## src/rtl/i2c_target.sv

```systemverilog
// rtl/i2c_target.sv - I2C target with memory-pointer register-file access
module i2c_target #(
    parameter logic [6:0] TARGET_ADDR = 7'h50,
    parameter int         SYNC_STAGES = 2
) (
    input  logic       clk,
    input  logic       reset,
    input  logic       scl_in,
    input  logic       sda_in,
    output logic       sda_oe,
    output logic [7:0] reg_addr,
    output logic [7:0] reg_wdata,
    output logic       reg_we,
    input  logic [7:0] reg_rdata,
    output logic       busy,
    output logic       addr_hit
);

    // Fewer than two synchronizer flops is never safe, so clamp the depth.
    localparam int NSYNC = (SYNC_STAGES < 2) ? 2 : SYNC_STAGES;

    typedef enum logic [2:0] {
        IDLE,
        ADDR,
        ADDR_ACK,
        WR_BYTE,
        WR_ACK,
        RD_BYTE,
        RD_ACK,
        IGNORE
    } state_t;

    logic [NSYNC-1:0] scl_sync_q, scl_sync_d;
    logic [NSYNC-1:0] sda_sync_q, sda_sync_d;
    logic             scl_prev_q, scl_prev_d;
    logic             sda_prev_q, sda_prev_d;
    state_t           state_q, state_d;
    logic [2:0]       bit_cnt_q, bit_cnt_d;
    logic [7:0]       shift_q, shift_d;
    logic [7:0]       pointer_q, pointer_d;
    logic [7:0]       wdata_q, wdata_d;
    logic             we_q, we_d;
    logic             sda_oe_q, sda_oe_d;
    logic             busy_q, busy_d;
    logic             hit_q, hit_d;
    logic             rw_q, rw_d;
    logic             first_q, first_d;
    logic             ack_q, ack_d;

    logic       scl_s, sda_s;
    logic       scl_rise, scl_fall;
    logic       start_det, stop_det;
    logic [7:0] rx_byte;

    assign scl_s     = scl_sync_q[NSYNC-1];
    assign sda_s     = sda_sync_q[NSYNC-1];
    assign scl_rise  = scl_s & ~scl_prev_q;
    assign scl_fall  = ~scl_s & scl_prev_q;
    // Bus conditions need SCL stably high across both samples of SDA.
    assign start_det = scl_s & scl_prev_q & sda_prev_q & ~sda_s;
    assign stop_det  = scl_s & scl_prev_q & ~sda_prev_q & sda_s;
    assign rx_byte   = {shift_q[6:0], sda_s};

    assign sda_oe    = sda_oe_q;
    assign reg_addr  = pointer_q;
    assign reg_wdata = wdata_q;
    assign reg_we    = we_q;
    assign busy      = busy_q;
    assign addr_hit  = hit_q;

    // Next-state, bus-condition handling and output updates.
    always_comb begin
        scl_sync_d = {scl_sync_q[NSYNC-2:0], scl_in};
        sda_sync_d = {sda_sync_q[NSYNC-2:0], sda_in};
        scl_prev_d = scl_s;
        sda_prev_d = sda_s;
        state_d    = state_q;
        bit_cnt_d  = bit_cnt_q;
        shift_d    = shift_q;
        pointer_d  = pointer_q;
        wdata_d    = wdata_q;
        we_d       = 1'b0;
        sda_oe_d   = sda_oe_q;
        busy_d     = busy_q;
        hit_d      = 1'b0;
        rw_d       = rw_q;
        first_d    = first_q;
        ack_d      = ack_q;

        // The pointer advances the cycle after the write strobe so reg_addr
        // still shows the written location while reg_we is high.
        if (we_q) begin
            pointer_d = pointer_q + 8'd1;
        end

        if (stop_det) begin
            state_d  = IDLE;
            sda_oe_d = 1'b0;
            busy_d   = 1'b0;
            ack_d    = 1'b0;
        end else if (start_det) begin
            // SDA cannot fall while we pull it low, so releasing here never
            // moves sda_oe during an SCL high period in practice.
            state_d   = ADDR;
            bit_cnt_d = 3'd0;
            busy_d    = 1'b1;
            sda_oe_d  = 1'b0;
            ack_d     = 1'b0;
        end else begin
            case (state_q)
                IDLE: begin
                    sda_oe_d = 1'b0;
                end
                ADDR: begin
                    if (scl_rise) begin
                        shift_d   = rx_byte;
                        bit_cnt_d = bit_cnt_q + 3'd1;
                        if (bit_cnt_q == 3'd7) begin
                            if (rx_byte[7:1] == TARGET_ADDR) begin
                                hit_d   = 1'b1;
                                rw_d    = rx_byte[0];
                                ack_d   = 1'b0;
                                state_d = ADDR_ACK;
                            end else begin
                                state_d = IGNORE;
                            end
                        end
                    end
                end
                ADDR_ACK, WR_ACK: begin
                    // First fall starts the ACK slot, second fall ends it.
                    if (scl_fall) begin
                        if (!ack_q) begin
                            sda_oe_d = 1'b1;
                            ack_d    = 1'b1;
                        end else begin
                            ack_d     = 1'b0;
                            bit_cnt_d = 3'd0;
                            if (state_q == ADDR_ACK && rw_q) begin
                                shift_d  = reg_rdata;
                                sda_oe_d = ~reg_rdata[7];
                                state_d  = RD_BYTE;
                            end else begin
                                sda_oe_d = 1'b0;
                                state_d  = WR_BYTE;
                                if (state_q == ADDR_ACK) begin
                                    first_d = 1'b1;
                                end
                            end
                        end
                    end
                end
                WR_BYTE: begin
                    if (scl_rise) begin
                        shift_d   = rx_byte;
                        bit_cnt_d = bit_cnt_q + 3'd1;
                        if (bit_cnt_q == 3'd7) begin
                            ack_d   = 1'b0;
                            state_d = WR_ACK;
                            if (first_q) begin
                                pointer_d = rx_byte;
                                first_d   = 1'b0;
                            end else begin
                                wdata_d = rx_byte;
                                we_d    = 1'b1;
                            end
                        end
                    end
                end
                RD_BYTE: begin
                    // Bit 7 went out at the end of the ACK slot; each fall
                    // here closes one bit window and opens the next.
                    if (scl_fall) begin
                        if (bit_cnt_q == 3'd7) begin
                            sda_oe_d  = 1'b0;
                            bit_cnt_d = 3'd0;
                            ack_d     = 1'b0;
                            state_d   = RD_ACK;
                        end else begin
                            shift_d   = {shift_q[6:0], 1'b0};
                            sda_oe_d  = ~shift_q[6];
                            bit_cnt_d = bit_cnt_q + 3'd1;
                        end
                    end
                end
                RD_ACK: begin
                    // Every transmitted byte advances the pointer; the next
                    // byte is fetched from the new address before the fall.
                    if (scl_rise && !ack_q) begin
                        pointer_d = pointer_q + 8'd1;
                        if (sda_s) begin
                            state_d = IGNORE;
                        end else begin
                            ack_d = 1'b1;
                        end
                    end else if (scl_fall && ack_q) begin
                        ack_d     = 1'b0;
                        shift_d   = reg_rdata;
                        sda_oe_d  = ~reg_rdata[7];
                        bit_cnt_d = 3'd0;
                        state_d   = RD_BYTE;
                    end
                end
                IGNORE: begin
                    sda_oe_d = 1'b0;
                end
                default: begin
                    state_d  = IDLE;
                    sda_oe_d = 1'b0;
                end
            endcase
        end
    end

    // State registers; synchronizers reset to the idle-high bus level.
    always_ff @(posedge clk) begin
        if (reset) begin
            scl_sync_q <= '1;
            sda_sync_q <= '1;
            scl_prev_q <= 1'b1;
            sda_prev_q <= 1'b1;
            state_q    <= IDLE;
            bit_cnt_q  <= 3'd0;
            shift_q    <= 8'd0;
            pointer_q  <= 8'd0;
            wdata_q    <= 8'd0;
            we_q       <= 1'b0;
            sda_oe_q   <= 1'b0;
            busy_q     <= 1'b0;
            hit_q      <= 1'b0;
            rw_q       <= 1'b0;
            first_q    <= 1'b0;
            ack_q      <= 1'b0;
        end else begin
            scl_sync_q <= scl_sync_d;
            sda_sync_q <= sda_sync_d;
            scl_prev_q <= scl_prev_d;
            sda_prev_q <= sda_prev_d;
            state_q    <= state_d;
            bit_cnt_q  <= bit_cnt_d;
            shift_q    <= shift_d;
            pointer_q  <= pointer_d;
            wdata_q    <= wdata_d;
            we_q       <= we_d;
            sda_oe_q   <= sda_oe_d;
            busy_q     <= busy_d;
            hit_q      <= hit_d;
            rw_q       <= rw_d;
            first_q    <= first_d;
            ack_q      <= ack_d;
        end
    end

endmodule

```

## config.mk

```make
export PLATFORM = ihp-sg13g2
export DESIGN_NAME = i2c_target
export DESIGN_NICKNAME = d
export VERILOG_FILES = /design/src/rtl/i2c_target.sv
export SDC_FILE = /design/constraint.sdc
export NUM_CORES = 1
export LEC_CHECK = 0
export BUFFER_PORTS_ARGS = -buffer_cell sg13g2_buf_4
export CAP_MARGIN = 20
export CORE_UTILIZATION = 45
export CTS_CLUSTER_SIZE = 7
export DETAILED_ROUTE_END_ITERATION = 10
export GPL_TIMING_DRIVEN = 1
export PLACE_DENSITY = 0.69
export SLEW_MARGIN = 20
export SYNTH_ARGS = -nofsm -noshare
export SYNTH_HDL_FRONTEND = slang
export SYNTH_SLANG_ARGS = --single-unit
```

## constraint.sdc

```tcl
create_clock -name clk -period 1.65 [get_ports clk]
set_input_delay 0.165 -clock clk [delete_from_list [all_inputs] [get_ports clk]]
set_output_delay 0.165 -clock clk [all_outputs]
set_load 0.03 [all_outputs]
```

Word-level counts from Yosys, hierarchy flattened:

Index checks and enable logic that the tools add are counted.

* output and inout bits: 20
* register bits after elaboration: 42

* equality and inequality tests: 41
* muxes and demuxes: 70
* add/subtract/negate cells: 2
* bitwise operators: 20
* reduce and logical (&&, ||, !) cells: 27

Operators with widths (number)
* two-way mux 3 bit: 21
* two-way mux 7 bit: 8
* two-way mux 8 bit: 7
* != test 3 bit (second input constant): 13
* AND reduction 11 bit: 3
* != test 2 bit (second input constant): 15
* one-hot mux 7 bit (4 select lines): 1
* two-way mux 1 bit: 27
* AND reduction 9 bit: 2
* one-hot mux 8 bit (2 select lines): 1
* equality test 3 bit (second input constant): 5
* one-hot mux 3 bit (5 select lines): 1
* inverter 1 bit: 13
* one-hot mux 3 bit (4 select lines): 1
* AND reduction 6 bit: 2
* OR reduction 6 bit: 2
* nonzero test 5 bit: 2
* adder 8 x 1 -> 8 bit (second input constant): 1
* != test 4 bit (second input constant): 2
* AND reduction 8 bit: 1
* nonzero test 4 bit: 2
* OR reduction 2 bit: 4
* bitwise AND 1 bit: 7
* equality test 7 bit (second input constant): 1
* other kinds (15): 18

Logic depth before layout (Yosys ltp):

Gate-level depths: netlist (run 1).

* depth after elaboration: 8
* gate-level depth with buffers: 7
* depth with buffers taken out: 5

Worst setup path after synthesis (run 1):

No wires, ideal clock.

* kind: flip-flop to flip-flop
* start point: register state_q[0]
* end point: register shift_q[2]
* cell stages (with the launch flop): 7
* period minus slack after synthesis: 1298 ps
* arrival: 1176 ps
* path slack: 352 ps
* buffers on the path: 2
* cells stage by stage: dfrbpq_1 > buf_8 > nor2b_2 > a22oi_1 > buf_4 > nor4_2 > mux2_1

* longest elaborated chain between the ends: 4
* elaborated cells between the ends (all ways): 20
* classes of those cells: eq/ne (14); mux (1); reduce/logical (5)

RTL lines
* start: declaration: RTL line 37 `state_t state_q, state_d;`
* start signal: assignment: RTL line 239 `state_q <= state_d;`
* equality test 3 x 2 -> 1 bit, or another cell as far along: RTL line 110, 139
* OR reduction 2 bit, or another cell as far along: RTL line 110 `case (state_q)`
* != test 2 bit (no line), or another cell as far along
* AND reduction 11 bit (no line)
* end signal: assignment: RTL line 241 `shift_q <= shift_d;`
* end: declaration: RTL line 39 `logic [7:0] shift_q, shift_d;`

Parallel ways exist; a longest one is shown, timed or not.
A chain may end at the register's enable or synchronous reset.

Worst setup path in the final report (run 1):

* start point: register state_q[1]
* end point: register ack_q

* longest elaborated chain between the ends: 4
* elaborated cells between the ends (all ways): 18
* classes of those cells: eq/ne (14); mux (1); reduce/logical (3)

RTL lines
* equality test 3 x 2 -> 1 bit / equality test 3 bit (equally long branches): RTL line 110
* OR reduction 2 bit: RTL line 110
* nonzero test 5 bit (no line) / != test 2 bit (equally long branches)
* AND reduction 9 bit (no line)
* end signal: assignment: RTL line 250 `ack_q <= ack_d;`
* end: declaration: RTL line 48 `logic ack_q, ack_d;`

Parallel ways exist; a longest one is shown, timed or not.

==> impl_metrics.tcl, run 1 <==
set metrics [dict create \
    diodes 0 \
    antenna_found_initial 0 \
    synthDistinctLibCells 32 \
    wl_mm 8.56 \
    gr-usage-metal2 0.168 \
    finalPower_mw 1.92 \
    r2r-start "state_q[1]" \
    clk_path_buf_depth 2 \
    cts_setup_buffers 0 \
    whs_ns 0.114 \
    gp_congestion 0.512 \
    cp-start-kind "register" \
    post_cts_resized 0 \
    grt_max_degree 9 \
    hold_viol_final 0 \
    critPathKind "reg -> reg" \
    arrival_ns 1.49 \
    rsz0062_at_grt "false" \
    clockRootBuffer "buf_4" \
    grt_first_pass_wirelength_mm 13.9 \
    finalSetupViolCount 0 \
    io_pins 32 \
    drc 0 \
    setup-tns-final_ns 0 \
    yosys-top-cells-area "dfrbpq_1 45%, nand2_1 5.5%, a21oi_1 4.7%" \
    slowest_delay_ns 0.29 \
    synth_seq_cells 42 \
    synth_top_area_cell "dfrbpq_1" \
    drv_fanout 0 \
    whs_path_depth 2 \
    clk_pin_slew_worst_paths_ns 0.04 \
    nets 410 \
    cp.required_ns 1.73 \
    min-delay-start "scl_in" \
    critical-path-slowest-cell "a22oi_1" \
    yosysWarnings 1 \
    leakagePower_nw 293 \
    clkLatencyLatePin_ns 0.23 \
    h-tree-depth 3 \
    slew-limit-headroom 0.864 \
    max_freq_mhz 713 \
    synth_top_area_frac 0.445 \
    cts_tree "done" \
    drive_gt1_frac 0.114 \
    vias 2313 \
    ys_seq_area_frac 0.445 \
    syn_area_um2 4620 \
    fin_area_um2 5550 \
    reg2reg_setup_slack_ns 0.25 \
    worst_pin_slew_ns 0.341 \
    final_util 0.560 \
    core-area_um2 9910 \
    via_per_inst 5.75 \
    dpl_cell_area_um2 5390 \
    finalMaxSlewViolations 0 \
    die_w_um 136 \
    die_h_um 136 \
    drt_pass1_iterations 4 \
    cts_buffers 9 \
    ant_nets 0 \
    crit_family "compound AO/OA/AOI/OAI gates" \
    crit_chain "buf_2, nor2b_1, a22oi_1, a22oi_1, nand2_1, a221oi_1" \
    syn_to_final_growth_pct 20.1 \
    avgSynthCellArea_um2 15.2 \
    critPathCaptureType "register" \
    drt_iter0_markers 160 \
    grt_pass1_vias 2363 \
    numPortBuffers 31 \
    ir_worst_vdd_mv 3.04 \
    hold_path.class "in -> reg" \
    start_util 0.467 \
    grt_util_metal4 0.00280 \
    grt_overflow 0 \
    period_needed_ns 1.40 \
    path_buf_inv 1 \
    wl_per_cell_um 21.3 \
    cts.sinks 42 \
    gr-max-usage-layer "Metal2" \
    power_density_nw_per_um2 346 \
    max_cap_violations 0 \
    cpMostUsedCell "a22oi_1" \
    layout_common_cells "42 x dfrbpq_1, 42 x tiehi, 40 x buf_4" \
    r2r-end "ack_q" \
    place_hpwl_mm 6.76 \
    tapCellCount 0 \
    finalCritPeriodShare 0.851 \
    r2r_cells 6 \
    floorplan.die_area_um2 18600 \
    status "finished clean" \
    gr-usage-metal3 0.103 \
    grt_usage 0.0664 \
    crit_path_max_fanout 8 \
    holdPathEnd "scl_sync_q[0]" \
    finalClockSkew_ns 0.00443 \
    rows 26 \
    ctsHoldBuffers 0 \
    syn_inst 305 \
]
per-stage QoR:
step | std cells | worst slack, ns
after floorplan | 346 | 0.352
after global placement | 387 | 0.278
after detailed placement | 387 | 0.265
after CTS | 402 | 0.246
after global routing | 402 | 0.111
final | 402 | 0.247
flip-flops by register name, summed over array words and instances (netlist names), 2 cells and up:
name	count
reg_addr	8
state_q	3
shift_q	7
scl_sync_q	2
bit_cnt_q	3
reg_wdata	8
sda_sync_q	2
final cells by class:
cell class | instances | area [um^2]
clock buffers | 9 | 131
fillers | 588 | 4360
repair buffers | 57 | 640
multi-input cells | 233 | 2310
inverters | 13 | 70.8
flip-flops and latches | 42 | 2060
clock inverters | 6 | 32.7
tie cells | 42 | 305
worst max-delay path by stage:
stage / startpoint / endpoint / slack (ns) / depth (start not counted)
floorplan: state_q[0] / shift_q[2] / 0.35 / 6
global placement: state_q[0] / reg_addr[6] / 0.28 / 6
detailed placement: state_q[1] / ack_q / 0.26 / 6
CTS: state_q[1] / ack_q / 0.25 / 6
global route: state_q[0] / reg_addr[4] / 0.11 / 7
finish: state_q[1] / ack_q / 0.25 / 6
logic make-up (layout without fill, tap and decap cells):
logic type	Yosys count	in the layout	share of synthesized area
simple gates	155	155	0.309
compound gates	63	63	0.136
flops	42	42	0.445
buf+inv	29	85	0.0530
mux	10	10	0.0393
xor+xnor	5	5	0.0157
other cells	1	42	0.00157
Yosys cell counts:
master / n
nand4_1: 4
nor2b_1: 19
nor4_2: 2
tiehi: 1
nor3_1: 23
and3_1: 5
buf_1: 11
o21ai_1: 18
or4_1: 4
nand2b_1: 7
xor2_1: 3
nand3b_1: 3
mux2_1: 10
buf_4: 1
a21oi_1: 24
or2_1: 7
buf_8: 3
nand3_1: 10
a21o_1: 6
nand2_1: 35
buf_2: 1
inv_1: 13
and4_1: 3
a22oi_1: 12
a221oi_1: 3
xnor2_1: 2
dfrbpq_1: 42
or3_1: 2
nor2b_2: 3
nor4_1: 1
and2_1: 8
nor2_1: 19
power breakdown:
group	switching, mW	internal (mW)	total [mW]
sequential	0.00607	1.37	1.37
clock	0.237	0.211	0.449
combinational	0.0559	0.0396	0.0955
routing by layer:
layer | wire (um) | share of wire
Metal5 | 45 | 0.0053
Metal2 | 4510 | 0.53
Metal4 | 273 | 0.032
Metal3 | 3740 | 0.44
Note: power is estimated with default switching activity, not from simulation.
==> inputs of run 2 (changes only) <==
--- a/config.mk
+++ b/config.mk
@@ -5,6 +5,7 @@
 export SDC_FILE = /design/constraint.sdc
 export NUM_CORES = 1
 export LEC_CHECK = 0
+export ABC_AREA = 1
 export BUFFER_PORTS_ARGS = -buffer_cell sg13g2_buf_4
 export CAP_MARGIN = 20
 export CORE_UTILIZATION = 45
==> impl_metrics.tcl, run 2 <==
set metrics [dict create \
    finalCritPeriodShare 0.906 \
    finalMaxSlewViolations 0 \
    status "finished clean" \
    clkLatencyLatePin_ns 0.23 \
    grt_usage 0.0707 \
    r2r-start "state_q[2]" \
    rsz0062_at_grt "false" \
    avgSynthCellArea_um2 13.6 \
    power_density_nw_per_um2 625 \
    max_cap_violations 0 \
    cts_setup_buffers 0 \
    critPathCaptureType "register" \
    vias 2315 \
    synth_top_area_frac 0.460 \
    clk_pin_slew_worst_paths_ns 0.05 \
    startpoint "state_q[2]" \
    syn_to_final_growth_pct 21.5 \
    yosys-top-cells-area "dfrbpq_1 46%, nand2_1 8.1%, nor2_1 7.9%" \
    gp_congestion 0.505 \
    post-place-ws_ns 0.192 \
    start_util 0.458 \
    grt_overflow 0 \
    hold_viol_final 0 \
    setup_ws_ns 0.156 \
    whs_ns 0.0792 \
    core-area_um2 9770 \
    drc 0 \
    final_common_cell "nand2_1" \
    via_per_inst 5.49 \
    synthFlopType "dfrbpq_1" \
    rows 26 \
    holdPathEnd "bit_cnt_q[2]" \
    max_freq_mhz 669 \
    r2r_cells 10 \
    drv_fanout 0 \
    syn_inst 329 \
    hold_path.class "in -> reg" \
    worst_pin_slew_ns 0.245 \
    synth_top_area_cell "dfrbpq_1" \
    syn_area_um2 4480 \
    grt_pass1_vias 2346 \
    die_h_um 135 \
    yosysMostFrequentCell "nand2_1" \
    cts.sinks 42 \
    nets 430 \
    ys_seq_area_frac 0.460 \
    final_util 0.557 \
    placedCellCount 405 \
    synthTopCellsByCount "50 x nand2_1, 49 x nor2_1, 42 x dfrbpq_1" \
    r2r-end "reg_addr[4]" \
    grt_max_degree 9 \
    antenna_found_initial 0 \
    drt_iter0_markers 174 \
    cp-start-kind "register" \
    finalSetupViolCount 0 \
    combPwrFrac 0.357 \
    wl_per_cell_um 21.0 \
    arrival_ns 1.60 \
    swShare 0.331 \
    leakagePower_nw 287 \
    fillers 593 \
    crit_path_max_fanout 8 \
    synth_seq_cells 42 \
    place_hpwl_mm 6.94 \
    wl_metal3_mm 3.92 \
    ant_nets 0 \
    cts_buffers 9 \
    yosysWarnings 1 \
    min-delay-start "reset" \
    fin_cells 422 \
    seq_power_share 0.508 \
    cts_tree "done" \
    wl_metal4_um 198 \
    drive_gt1_frac 0.128 \
    wl_metal2_mm 4.74 \
    clockRootBuffer "buf_4" \
    cp.required_ns 1.76 \
    tapCellCount 0 \
    internal-power_mw 2.27 \
    p_clk_frac 0.135 \
    setup-tns-final_ns 0 \
    layout_common_cells "50 x nand2_1, 49 x nor2_1, 46 x inv_1" \
    grt_first_pass_wirelength_mm 14.3 \
    ctsHoldBuffers 0 \
    period_needed_ns 1.49 \
    synthDistinctLibCells 28 \
    p_sw_mw 1.13 \
    drt_pass1_iterations 4 \
    io_pins 32 \
    finalClockSkew_ns 0.00702 \
    reg2reg_setup_slack_ns 0.16 \
    floorplan.die_area_um2 18200 \
    post_cts_resized 0 \
    h-tree-depth 3 \
    die_w_um 135 \
    whs_path_depth 2 \
    ir_worst_vdd_mv 8.81 \
    clk_path_buf_depth 2 \
    wl_mm 8.86 \
    numPortBuffers 31 \
    diodes 0 \
    slew-limit-headroom 0.902 \
    critPathKind "reg -> reg" \
]
run 2: changes by cell type after synthesis, sizes merged, moves of 5 or more:
| cell | delta |
|---|---|
| or2 | -6 |
| a22oi | -10 |
| nand2 | +19 |
| buf | -10 |
| inv | +31 |
| nor2b | -17 |
| a21o | -5 |
| and2 | -7 |
| nor2 | +34 |
run 2: power groups by stage:
stage	combinational (mW)	sequential [mW]	clock [mW]
2_1_floorplan	0.926	1.70	0
3_3_place_gp	1.18	1.74	0
3_5_place_dp	1.19	1.75	0
4_1_cts	1.19	1.73	0.476
5_1_grt	1.37	1.75	0.522
6_report	1.21	1.73	0.459
run 2: cell families (layout without fill, tap and decap cells):
logic type / count (synthesis) / count (layout) / share of synthesized area
XOR/XNOR: 3 / 3 / 0.00973
buffers and inverters: 50 / 102 / 0.0657
AO/OA/AOI/OAI: 58 / 58 / 0.126
other: 1 / 42 / 0.00162
flip-flops: 42 / 42 / 0.460
AND/OR/NAND/NOR: 169 / 169 / 0.313
multiplexers: 6 / 6 / 0.0243
run 2: area by class of cell:
type | instances | area (um^2) | area share
clock inverters | 6 | 32.7 | 0.00601
inverters | 44 | 250 | 0.0460
clock buffers | 9 | 131 | 0.0240
flip-flops and latches | 42 | 2060 | 0.378
multi-input cells | 236 | 2120 | 0.389
repair buffers | 43 | 544 | 0.100
tie cells | 42 | 305 | 0.0561
run 2: worst max-delay path: stages (launching register included):
cell,delay (ns)
dfrbpq_1,0.23
inv_2,0.09
nand2_2,0.14
nor2_2,0.21
inv_2,0.08
nor2_2,0.20
inv_4,0.05
o21ai_1,0.17
nand2b_1,0.10
nand2b_1,0.06
a21oi_1,0.06
run 2: worst max path at each step:
stage                  end  depth (start not counted)
2_1_floorplan  reg_addr[7]                          8
3_3_place_gp   reg_addr[4]                          9
3_5_place_dp   reg_addr[4]                          9
4_1_cts        reg_addr[4]                          9
5_1_grt         shift_q[1]                         11
6_report       reg_addr[4]                         10
run 2: routing by layer:
metal | global-route usage | vias to the layer above | share of wire
Metal4 | 0.000782 | 0 | 0.022
Metal2 | 0.175 | 1013 | 0.54
Metal3 | 0.114 | 53 | 0.44
Metal1 | - | 1249 | -
Metal5 | 0 | - | 0
run 2: stage by stage:
stage,cell area (um^2),power [mW]
after floorplan,4770,2.63
after global placement,5250,2.92
after detailed placement,5250,2.93
after CTS,5420,3.40
after global routing,5440,3.64
final,5440,3.40
